`src/rtl/bus_controller_n.sv`:
```
`default_nettype none
// ============================================================================
// bus_controller_n : round-robin shared-bus controller with grant hold and
//                    transfer-timeout watchdog.          Revision: 1.0
// ============================================================================
module bus_controller_n #(
    parameter int MASTER_COUNT       = 4,
    parameter int SLAVE_COUNT        = 8,
    parameter int ADDRESS_WIDTH      = 30,
    parameter int DATA_WIDTH         = 32,
    parameter int SLAVE_SELECT_WIDTH = 3,
    parameter int TIMEOUT_CYCLES     = 255
) (
    input  logic                                clock,
    input  logic                                reset,
    input  logic [MASTER_COUNT-1:0]             master_request_,
    input  logic [MASTER_COUNT*ADDRESS_WIDTH-1:0] master_address,
    input  logic [MASTER_COUNT-1:0]             master_address_strobe_,
    input  logic [MASTER_COUNT-1:0]             master_read_write,
    input  logic [MASTER_COUNT*DATA_WIDTH-1:0]  master_write_data,
    output logic [MASTER_COUNT-1:0]             master_grant_,
    output logic [DATA_WIDTH-1:0]               master_read_data,
    output logic                                master_ready_,
    output logic                                master_error_,
    output logic [ADDRESS_WIDTH-1:0]            slave_address,
    output logic                                slave_address_strobe_,
    output logic                                slave_read_write,
    output logic [DATA_WIDTH-1:0]               slave_write_data,
    output logic [SLAVE_COUNT-1:0]              slave_chip_select_,
    input  logic [SLAVE_COUNT*DATA_WIDTH-1:0]   slave_read_data,
    input  logic [SLAVE_COUNT-1:0]              slave_ready_
);

    localparam int OWNER_WIDTH = $clog2(MASTER_COUNT);
    localparam int COUNT_WIDTH = (TIMEOUT_CYCLES > 0) ? $clog2(TIMEOUT_CYCLES + 1) : 1;

    localparam logic [0:0] IDLE  = 1'b0;
    localparam logic [0:0] OWNED = 1'b1;

    logic [0:0]                    state;
    logic [0:0]                    state_next;
    logic [OWNER_WIDTH-1:0]        owner;
    logic [OWNER_WIDTH-1:0]        owner_next;
    logic [OWNER_WIDTH-1:0]        scan_owner;
    logic [OWNER_WIDTH-1:0]        candidate;
    logic                          scan_found;
    logic [MASTER_COUNT-1:0]       grant_next;
    logic                          pending;
    logic [COUNT_WIDTH-1:0]        count;
    logic [SLAVE_SELECT_WIDTH-1:0] select_index;
    logic                          selected_ready_;
    logic [DATA_WIDTH-1:0]         selected_data;
    logic                          timeout_fire;

    // Circular search starting just after the current owner; the owner itself is last.
    always_comb begin
        scan_found = 1'b0;
        scan_owner = owner;
        candidate  = owner;
        for (int k = 1; k <= MASTER_COUNT; k++) begin
            candidate = OWNER_WIDTH'((int'(owner) + k) % MASTER_COUNT);
            if (!scan_found && !master_request_[candidate]) begin
                scan_found = 1'b1;
                scan_owner = candidate;
            end
        end
    end

    always_comb begin
        state_next = state;
        owner_next = owner;
        if (state == IDLE) begin
            if (scan_found) begin
                state_next = OWNED;
                owner_next = scan_owner;
            end
        end else if (master_request_[owner] && !pending) begin
            if (scan_found) begin
                owner_next = scan_owner;
            end else begin
                state_next = IDLE;
            end
        end
        for (int i = 0; i < MASTER_COUNT; i++) begin
            grant_next[i] = !((state_next == OWNED) && (owner_next == OWNER_WIDTH'(i)));
        end
    end

    always_ff @(posedge clock or posedge reset) begin
        if (reset) begin
            state         <= IDLE;
            owner         <= OWNER_WIDTH'(MASTER_COUNT - 1);
            master_grant_ <= '1;
            pending       <= 1'b0;
            count         <= '0;
        end else begin
            state         <= state_next;
            owner         <= owner_next;
            master_grant_ <= grant_next;
            // A completing transfer always wins over a new strobe in the same cycle.
            if (!master_ready_) begin
                pending <= 1'b0;
            end else if ((state == OWNED) && !slave_address_strobe_) begin
                pending <= 1'b1;
            end
            if (!master_ready_) begin
                count <= '0;
            end else if ((TIMEOUT_CYCLES > 0) && pending && selected_ready_) begin
                count <= count + COUNT_WIDTH'(1);
            end
        end
    end

    always_comb begin
        slave_address          = '0;
        slave_address_strobe_  = 1'b1;
        slave_read_write       = 1'b1;
        slave_write_data       = '0;
        if (state == OWNED) begin
            for (int i = 0; i < MASTER_COUNT; i++) begin
                if (owner == OWNER_WIDTH'(i)) begin
                    slave_address         = master_address[i*ADDRESS_WIDTH +: ADDRESS_WIDTH];
                    slave_address_strobe_ = master_address_strobe_[i];
                    slave_read_write      = master_read_write[i];
                    slave_write_data      = master_write_data[i*DATA_WIDTH +: DATA_WIDTH];
                end
            end
        end
    end

    assign select_index = slave_address[ADDRESS_WIDTH-1 -: SLAVE_SELECT_WIDTH];

    // Indices beyond SLAVE_COUNT match no slave and leave the bus unanswered.
    always_comb begin
        slave_chip_select_ = '1;
        selected_ready_    = 1'b1;
        selected_data      = '0;
        if (state == OWNED) begin
            for (int s = 0; s < SLAVE_COUNT; s++) begin
                if (select_index == SLAVE_SELECT_WIDTH'(s)) begin
                    slave_chip_select_[s] = 1'b0;
                    selected_ready_       = slave_ready_[s];
                    selected_data         = slave_read_data[s*DATA_WIDTH +: DATA_WIDTH];
                end
            end
        end
    end

    assign timeout_fire     = (TIMEOUT_CYCLES > 0) && pending &&
                              (count == COUNT_WIDTH'(TIMEOUT_CYCLES));
    assign master_ready_    = selected_ready_ & ~timeout_fire;
    assign master_error_    = ~(timeout_fire & selected_ready_);
    assign master_read_data = (timeout_fire && selected_ready_) ? '0 : selected_data;

endmodule
`default_nettype wire

```
`config.mk`:
```
export PLATFORM = asap7
export DESIGN_NAME = bus_controller_n
export DESIGN_NICKNAME = d
export VERILOG_FILES = /design/src/rtl/bus_controller_n.sv
export SDC_FILE = /design/constraint.sdc
export NUM_CORES = 1
export LEC_CHECK = 0
export ABC_AREA = 1
export CAP_MARGIN = 20
export CORE_AREA = 1.5 1.5 20 20.2
export CORNER = WC
export CTS_CLUSTER_DIAMETER = 8
export DETAILED_ROUTE_END_ITERATION = 10
export DIE_AREA = 0 0 21.5 21.7
export DONT_BUFFER_PORTS = 1
export PLACE_DENSITY = 0.48
export SETUP_SLACK_MARGIN = 2.0
export SYNTH_ARGS = -nofsm -noshare
export SYNTH_HDL_FRONTEND = slang
export SYNTH_SLANG_ARGS = --single-unit
```
`constraint.sdc`:
```
# times in ps, capacitances in fF
create_clock -name clock -period 1725 [get_ports clock]
set_input_delay 258.75 -clock clock [delete_from_list [all_inputs] [get_ports clock]]
set_output_delay 258.75 -clock clock [all_outputs]
set_load 3 [all_outputs]
```
==> results of run 1 <==
==> cell families after synthesis <==
| logic type | Yosys count | share of synthesized area |
|---|---|---|
| DFF | 16 | 0.0719 |
| and+or+nand+nor | 241 | 0.292 |
| other | 1 | 0.000519 |
| AOI/OAI and AO/OA | 347 | 0.526 |
| xor gates and xnor gates | 5 | 0.00951 |
| buffers and inverters | 119 | 0.100 |
==> registers in the layout, indices dropped and copies added (netlist names) <==
name and cells:
master_grant_ 4, pending 1, state 1, count 8
owner 2
==> worst paths after layout <==
check | start | to | slack, ps | cells past startpoint
hold reg to reg | count[0]$_DFFE_PP0P_ | count[0]$_DFFE_PP0P_ | 104 | 1
setup reg to reg | owner[0]$_DFF_PP1_ | count[3]$_DFFE_PP0P_ | 907 | 12
hold / removal | count[0]$_DFFE_PP0P_ | count[0]$_DFFE_PP0P_ | 104 | 1
setup / recovery | owner[0]$_DFF_PP1_ | master_read_data[1] | 420 | 12
max in group asynchronous | reset | owner[1]$_DFF_PP1_ | 1403 | 1
min in group asynchronous | reset | count[3]$_DFFE_PP0P_ | 219 | 1
==> placed cells by master (no fill, tap or decap), drive strengths merged, types with 18 or more instances in the layout <==
cell    count
AND3       67
INV        47
AO21       33
NAND2      71
NOR2       58
BUF        18
AOI22      44
AOI221     18
OAI21      26
OA21       62
AO22      123
AND2       22
==> metal layers <==
layer	GRT usage	vias up	wire, um
M5	0.0682	4	517
M3	0.148	1006	1410
M7	0	-	0
M4	0.0804	389	845
M1	-	2652	-
M6	0	2	1
M2	0.161	3871	1090
==> Yosys cell counts (all sizes together), types with 18 or more instances <==
library cell    n
OAI21          26
BUF            72
NOR2           58
AND3           67
AO21           33
INV            47
NAND2          71
AOI22          44
AO22          123
AND2           22
OA21           62
AOI221         18
==> stage by stage <==
| stage | instance area [sq um] | util |
|---|---|---|
| finish | 84.2 | 0.248 |
| global route | 84.2 | 0.248 |
| CTS | 84.2 | 0.248 |
| detailed placement | 83.9 | 0.247 |
| global placement | 83.9 | 0.247 |
| floorplan | 85.0 | - |
==> worst max-delay path, cell delays in order (launching register included) <==
cell	delay, ps
DFFASRHQNx1	180
INVx2	88
NOR2x1	69
AOI22x1	44
AOI21x1	26
BUFx3	92
NOR3x1	61
OAI21x1	38
NAND2x1	21
OAI21x1	37
AND2x4	87
BUFx2	132
NOR2x1	77
==> area by class of cell <==
type,instances,area (sq um)
inverters,47,2.19
fillers,1471,255
tie cells,16,0.700
flip-flops and latches,16,6.07
repair buffers,15,1.22
clock buffers,3,0.306
multi-input cells,593,69.8
well taps,136,3.97
==> flow_summary.json, run 1 <==
{
  "status": "finished, final reports clean",
  "syn_area_per_cell_sq_um": 0.116,
  "finalClockSkew_ps": 3.02,
  "dp.cells": 823,
  "grt_pass1_wl_mm": 5.21,
  "cts_max_level": 1,
  "yosysSeqAreaShare": 0.0719,
  "wl_mm": 3.86,
  "clockRootBuffer": "BUFx4",
  "finalNetCount": 1218,
  "avgViaCountPerCell": 9.59,
  "drc": 0,
  "io_buffers": 0,
  "num_rows": 68,
  "initial_core_util": 0.249,
  "gp_congestion": 0.612,
  "synthArstFlopShare": 1.00,
  "drt_iter0_markers": 123,
  "cts_tree": "built",
  "grt_pass1_vias": 7274,
  "period_needed_ps": 1305,
  "die_height_um": 21.7,
  "drive_above_1_share": 0.214,
  "dp_hpwl_mm": 3.38,
  "critPathKind": "flip-flop to output port",
  "clockBufferDepth": 2,
  "drv_slew": 0,
  "fin_worst_hold_slack_ps": 104,
  "cts_resized": 0,
  "syn_to_final_growth_pct": -0.122,
  "via_count": 7924,
  "netlist_area_sq_um": 84.3,
  "setup_viol": 0,
  "clock_sinks": 16,
  "synth_area_leaders": "AO22x1 (19%), AOI22x1 (7.6%), OA21x2 (7.5%)",
  "path_max_fanout": 36,
  "start_kind": "flip-flop",
  "die_x_um": 21.5,
  "syn_inst": 729,
  "num_io_pins": 636,
  "ys_types": 31,
  "cts_setup_buffers": 0,
  "post-place-ws_ps": 488,
  "tightest_slew_ps": 255,
  "timing.final.ws_setup_ps": 420,
  "hold_viol_final": 0,
  "yosys.area.top_type": "AO22x1",
  "ys_ff_latch": 16,
  "grt_overflow_total": 0,
  "n_antenna_cell": 0,
  "critPathRequiredTime_ps": 1466,
  "grt_max_degree": 67,
  "grt_use_total": 0.0909,
  "die_area_sq_um": 467,
  "period_share": 0.757,
  "clk_pin_slew_worst_paths_ps": 28,
  "finalSetupTns_ps": 0,
  "rsz0062_at_grt": "no",
  "ys_warn_count": 1,
  "hp-class": "flip-flop to flip-flop",
  "cap_violations": 0,
  "ant_nets": 0,
  "fmax_mhz": 766,
  "hold_buffers": 0,
  "drtPass1Iterations": 4,
  "clock_latency_ps": 70,
  "core_area_sq_um": 339,
  "crit_path_end_kind": "output port",
  "cts_made_buffers": 3,
  "max_slew_margin": 0.204,
  "detail_route.wl_per_cell_um": 4.68,
  "stdcell_count": 826,
  "worstPathArrival_ps": 1046,
  "ys.flop_type": "DFFASRHQNx1",
  "synth_top_area_frac": 0.191
}
Power of run 1 is not shown: default switching activity piles up to over one toggle a cycle in this logic, so the estimate is an artifact.
==> inputs of run 2 (changes only) <==
- PLACE_DENSITY: 0.48 -> 0.5
- clock period: 1725 -> 1136 ps (I/O delays scaled with it)
==> flow_summary.json, run 2 (synthesized netlist as in run 1, its figures left out) <==
{
  "status": "finished, final reports clean",
  "die_height_um": 21.7,
  "detail_route.wl_per_cell_um": 4.57,
  "critPathTopFamily": "simple AND/OR/NAND/NOR gates",
  "clockBufferDepth": 2,
  "avgViaCountPerCell": 9.55,
  "tightest_slew_ps": 300,
  "rr_worst_depth": 12,
  "wl_m4_um": 814,
  "ff2ff_setup_slack_ps": 394,
  "wl_m3_mm": 1.41,
  "critPathRequiredTime_ps": 966,
  "hp-class": "flip-flop to flip-flop",
  "grt_max_degree": 62,
  "largest_reg_flops": 8,
  "clock_latency_ps": 72,
  "grt_pass1_wl_mm": 5.19,
  "start_kind": "flip-flop",
  "num_io_pins": 636,
  "r2r-end": "count[3]$_DFFE_PP0P_",
  "critPathKind": "flip-flop to output port",
  "post_dp_cell_area_sq_um": 84.6,
  "finalClockSkew_ps": 3.31,
  "path_buf_inv": 2,
  "rsz0062_at_grt": "no",
  "crit_path_end_kind": "output port",
  "cts_resized": 0,
  "max_slew_margin": 0.0614,
  "drive_above_1_share": 0.225,
  "io_buffers": 0,
  "drtPass1Iterations": 4,
  "final_common_cell": "AO22x1",
  "worstPathArrival_ps": 916,
  "finalInstanceArea_sq_um": 85.1,
  "hold_viol_final": 0,
  "wl_mm": 3.82,
  "hold_buffers": 0,
  "n_antenna_cell": 0,
  "worst_path_max_delay_cell": "DFFASRHQNx1",
  "initial_core_util": 0.249,
  "holdPathEnd": "count[6]$_DFFE_PP0P_",
  "path_cells": "INVx4 > OAI21x1 > NAND2x1 > OAI21x1 > NOR2x2 > NAND2x2 > NOR2x1 > NOR2x1 > NAND2x1 > OAI21x1 > AND2x4 > BUFx6f > NOR2x1",
  "dp_hpwl_mm": 3.36,
  "dp.cells": 831,
  "clockRootBuffer": "BUFx4",
  "finalNetCount": 1226,
  "core_area_sq_um": 339,
  "clk_pin_slew_worst_paths_ps": 30,
  "holdPathStages": 2,
  "period_needed_ps": 1087,
  "stdcell_count": 835,
  "fin_util": 0.251,
  "drt_iter0_markers": 194,
  "finalSetupTns_ps": 0,
  "num_rows": 68,
  "cts_tree": "built",
  "top_register": "count",
  "hp-start": "count[6]$_DFFE_PP0P_",
  "period_share": 0.957,
  "grt_pass1_vias": 7304,
  "grt_use_total": 0.0902,
  "fmax_mhz": 920,
  "via_count": 7971,
  "gp_congestion": 0.599,
  "syn_to_final_growth_pct": 0.968,
  "mostFrequentLayoutCells": "AO22x1 (123), NAND2x1 (68), AND3x1 (67)",
  "ant_nets": 0,
  "die_x_um": 21.5,
  "clock_sinks": 16,
  "drc": 0,
  "cts_made_buffers": 3,
  "setup_viol": 0,
  "max_stage_delay_ps": 165,
  "reg_top3": "count (8), master_grant_ (4), owner (2)",
  "grt_overflow_total": 0,
  "die_area_sq_um": 467,
  "fill_cells": 1447,
  "cts_max_level": 1,
  "drv_slew": 0,
  "r2r-start": "owner[1]$_DFF_PP1_",
  "path_max_fanout": 21,
  "wl_m2_mm": 1.07,
  "cts_setup_buffers": 0,
  "cap_violations": 0
}
==> run 2: cell count changes in the layout (fill, tap and decap cells not counted), sizes merged <==
cell  previous run  this run
BUF             18        27
==> run 2: worst max path at each step <==
stage,from,end,cells past startpoint
2_1_floorplan,master_address[58],master_read_data[10],12
3_3_place_gp,owner[1]$_DFF_PP1_,master_read_data[1],12
3_5_place_dp,owner[1]$_DFF_PP1_,master_read_data[31],13
4_1_cts,owner[1]$_DFF_PP1_,master_read_data[31],13
5_1_grt,owner[1]$_DFF_PP1_,master_read_data[31],13
6_report,owner[1]$_DFF_PP1_,master_read_data[31],13
==> run 2: area by class of cell <==
cell class / count / area, sq um / area share
well taps: 136 / 3.97 / 0.0466
inverters: 47 / 2.20 / 0.0259
clock buffers: 4 / 0.481 / 0.00565
tie cells: 16 / 0.700 / 0.00822
flip-flops and latches: 16 / 6.07 / 0.0713
multi-input cells: 593 / 69.8 / 0.819
repair buffers: 23 / 1.95 / 0.0230
==> run 2: layer usage <==
layer  up-vias  track usage  part of all wire
M1        2669            -                 -
M6           2      0.00161            0.0018
M3        1062        0.146              0.37
M7           -            0           0.00026
M4         386       0.0753              0.21
M2        3842        0.164              0.28
M5          10       0.0677              0.13
==> run 2: worst reg2reg max path: stages, from the launching register on <==
cell         delay (ps)
DFFASRHQNx1         165
INVx4                65
OAI21x1              26
NAND2x1              20
OAI21x1              70
NOR2x2               76
NAND2x2              53
NOR2x1               31
NOR2x1               30
NAND3x1              27
AOI21x1              84
NAND2x1              37
OAI21x1              25
==> run 2: per-stage QoR <==
stage               hold WS [ps]  worst slack (ps)
floorplan                   99.5               386
finish                       105              49.2
global route                 109              12.9
CTS                          106              66.8
detailed placement           106               149
global placement             107               163
Power of run 2 is left out for the same reason.
==> inputs of run 3 (changes only) <==
- ABC_AREA: 1 -> 0
- CORE_AREA: 1.5 1.5 20 20.2 -> 1.5 1.5 20.5 20.7
- DIE_AREA: 0 0 21.5 21.7 -> 0 0 22 22.2
- PLACE_DENSITY: 0.5 -> 0.51
==> flow_summary.json, run 3 <==
{
  "status": "finished, final reports clean",
  "initial_core_util": 0.262,
  "crit_path_end_kind": "output port",
  "rr_worst_depth": 8,
  "synthTopCellsByCount": "BUFx2 (148), AO21x1 (137), AND2x2 (130), OA211x2 (110), AO32x1 (73)",
  "path_max_fanout": 34,
  "critPathRequiredTime_ps": 966,
  "period_needed_ps": 1078,
  "grt_overflow_total": 0,
  "clock_sinks": 16,
  "syn_to_final_growth_pct": -7.14,
  "holdPathStages": 2,
  "max_slew_margin": 0.0739,
  "gp_congestion": 0.705,
  "cts_resized": 0,
  "cap_violations": 0,
  "clk_pin_slew_worst_paths_ps": 30,
  "num_io_pins": 636,
  "ys_warn_count": 1,
  "n_antenna_cell": 0,
  "mostFrequentLayoutCells": "AO21x1 (137), AND2x2 (130), OA211x2 (110)",
  "synthArstFlopShare": 1.00,
  "stdcell_count": 920,
  "clockBufferDepth": 2,
  "largest_reg_flops": 8,
  "syn_area_per_cell_sq_um": 0.102,
  "die_height_um": 22.2,
  "cts_max_level": 1,
  "synth_top_area_frac": 0.137,
  "finalSetupTns_ps": 0,
  "netlist_area_sq_um": 93.9,
  "yosys.area.top_type": "OA211x2",
  "grt_pass1_wl_mm": 5.96,
  "hold_buffers": 0,
  "rsz0062_at_grt": "no",
  "die_area_sq_um": 488,
  "cts_setup_buffers": 0,
  "num_rows": 70,
  "start_kind": "flip-flop",
  "drt_iter0_markers": 399,
  "ys_types": 38,
  "clockRootBuffer": "BUFx4",
  "top_register": "count",
  "reg_top3": "count (8), master_grant_ (4), owner (2)",
  "critPathKind": "flip-flop to output port",
  "tightest_slew_ps": 296,
  "drc": 0,
  "cts_made_buffers": 3,
  "yosysSeqAreaShare": 0.0646,
  "ant_nets": 0,
  "yosysMostFrequentCell": "BUFx2",
  "period_share": 0.949,
  "io_buffers": 0,
  "drv_slew": 0,
  "dp_hpwl_mm": 3.70,
  "finalClockSkew_ps": 3.72,
  "via_count": 9649,
  "detail_route.wl_per_cell_um": 4.93,
  "hp-class": "flip-flop to flip-flop",
  "ys_ff_latch": 16,
  "drive_above_1_share": 0.476,
  "core_area_sq_um": 358,
  "setup_viol": 0,
  "fmax_mhz": 928,
  "grt_use_total": 0.100,
  "ys.flop_type": "DFFASRHQNx1",
  "grt_max_degree": 113,
  "die_x_um": 22,
  "synth_area_leaders": "OA211x2 (14%), AO21x1 (13%), AND2x2 (12%)",
  "clock_latency_ps": 71,
  "final_common_cell": "AO21x1",
  "hold_viol_final": 0,
  "drtPass1Iterations": 4,
  "avgViaCountPerCell": 10.5,
  "wl_mm": 4.53,
  "dp.cells": 916,
  "worstPathArrival_ps": 907,
  "grt_pass1_vias": 8384,
  "finalNetCount": 1307,
  "cts_tree": "built",
  "syn_inst": 921
}
## run 3: changes by cell type after synthesis, moves of 21 or more
cell and change:
OA211x2 +110, BUFx2 +92, AND2x2 +109, AO22x1 -89
OAI21x1 -21, AOI22x1 -41, AO21x1 +104, NAND2x1 -54
OR2x2 +61, OR4x1 +22, NOR2x2 -32, OA21x2 -45
AND3x1 -54, AO32x1 +73
## run 3: critical path, cell delays in order (launching register included)
cell and delay [ps]:
DFFASRHQNx1 163, INVx4 87, AO21x1 49, AOI22x1 50, INVx3 72, AND3x2 98
INVx1 95, OA211x2 94, AO221x1 53, OA221x2 62
## run 3: cell type report
type	instances	area, sq um
Fill cell	1563	271
Multi-Input combinational cell	690	72.4
Sequential cell	16	6.07
Tap cell	140	4.08
Timing Repair Buffer	20	1.76
Inverter	34	1.69
Tie cell	16	0.700
Clock buffer	4	0.481
## run 3: kinds of logic (layout without fill, tap and decap cells)
kind of cell | after synthesis | in the layout | synth area share
AND/OR/NAND/NOR | 264 | 264 | 0.251
AO/OA/AOI/OAI | 423 | 423 | 0.515
XOR/XNOR | 3 | 3 | 0.00512
other | 1 | 16 | 0.000466
flip-flops | 16 | 16 | 0.0646
buffers and inverters | 214 | 58 | 0.164
## run 3: metrics by stage
stage / util / worst slack (ps) / hold WS [ps] / cell area (sq um)
after global routing: 0.244 / 7.28 / 109 / 87.2
final: 0.244 / 58.1 / 106 / 87.2
after detailed placement: 0.242 / 132 / 104 / 86.8
after global placement: 0.242 / 152 / 104 / 86.8
after floorplan: - / 350 / 100 / 94.6
after CTS: 0.244 / 49.7 / 106 / 87.2
## run 3: layer usage
layer,part of all wire,global-route usage,wire length (um),vias to the layer above
M1,-,-,-,3125
M2,0.25,0.179,1150,4630
M3,0.40,0.181,1800,1455
M4,0.23,0.0795,1050,407
M5,0.11,0.0572,516,30
M6,0.0026,0,12,2
M7,0.0020,0.00186,9,-
## run 3: worst paths after layout
kind,slack [ps],to,from
max,58,master_read_data[6],owner[0]$_DFF_PP1_
min,106,count[5]$_DFFE_PP0P_,count[5]$_DFFE_PP0P_
max reg2reg,336,count[3]$_DFFE_PP0P_,owner[0]$_DFF_PP1_
min reg2reg,106,count[5]$_DFFE_PP0P_,count[5]$_DFFE_PP0P_
max in group asynchronous,904,owner[1]$_DFF_PP1_,reset
min in group asynchronous,126,count[6]$_DFFE_PP0P_,reset
Power of run 3 is left out for the same reason.
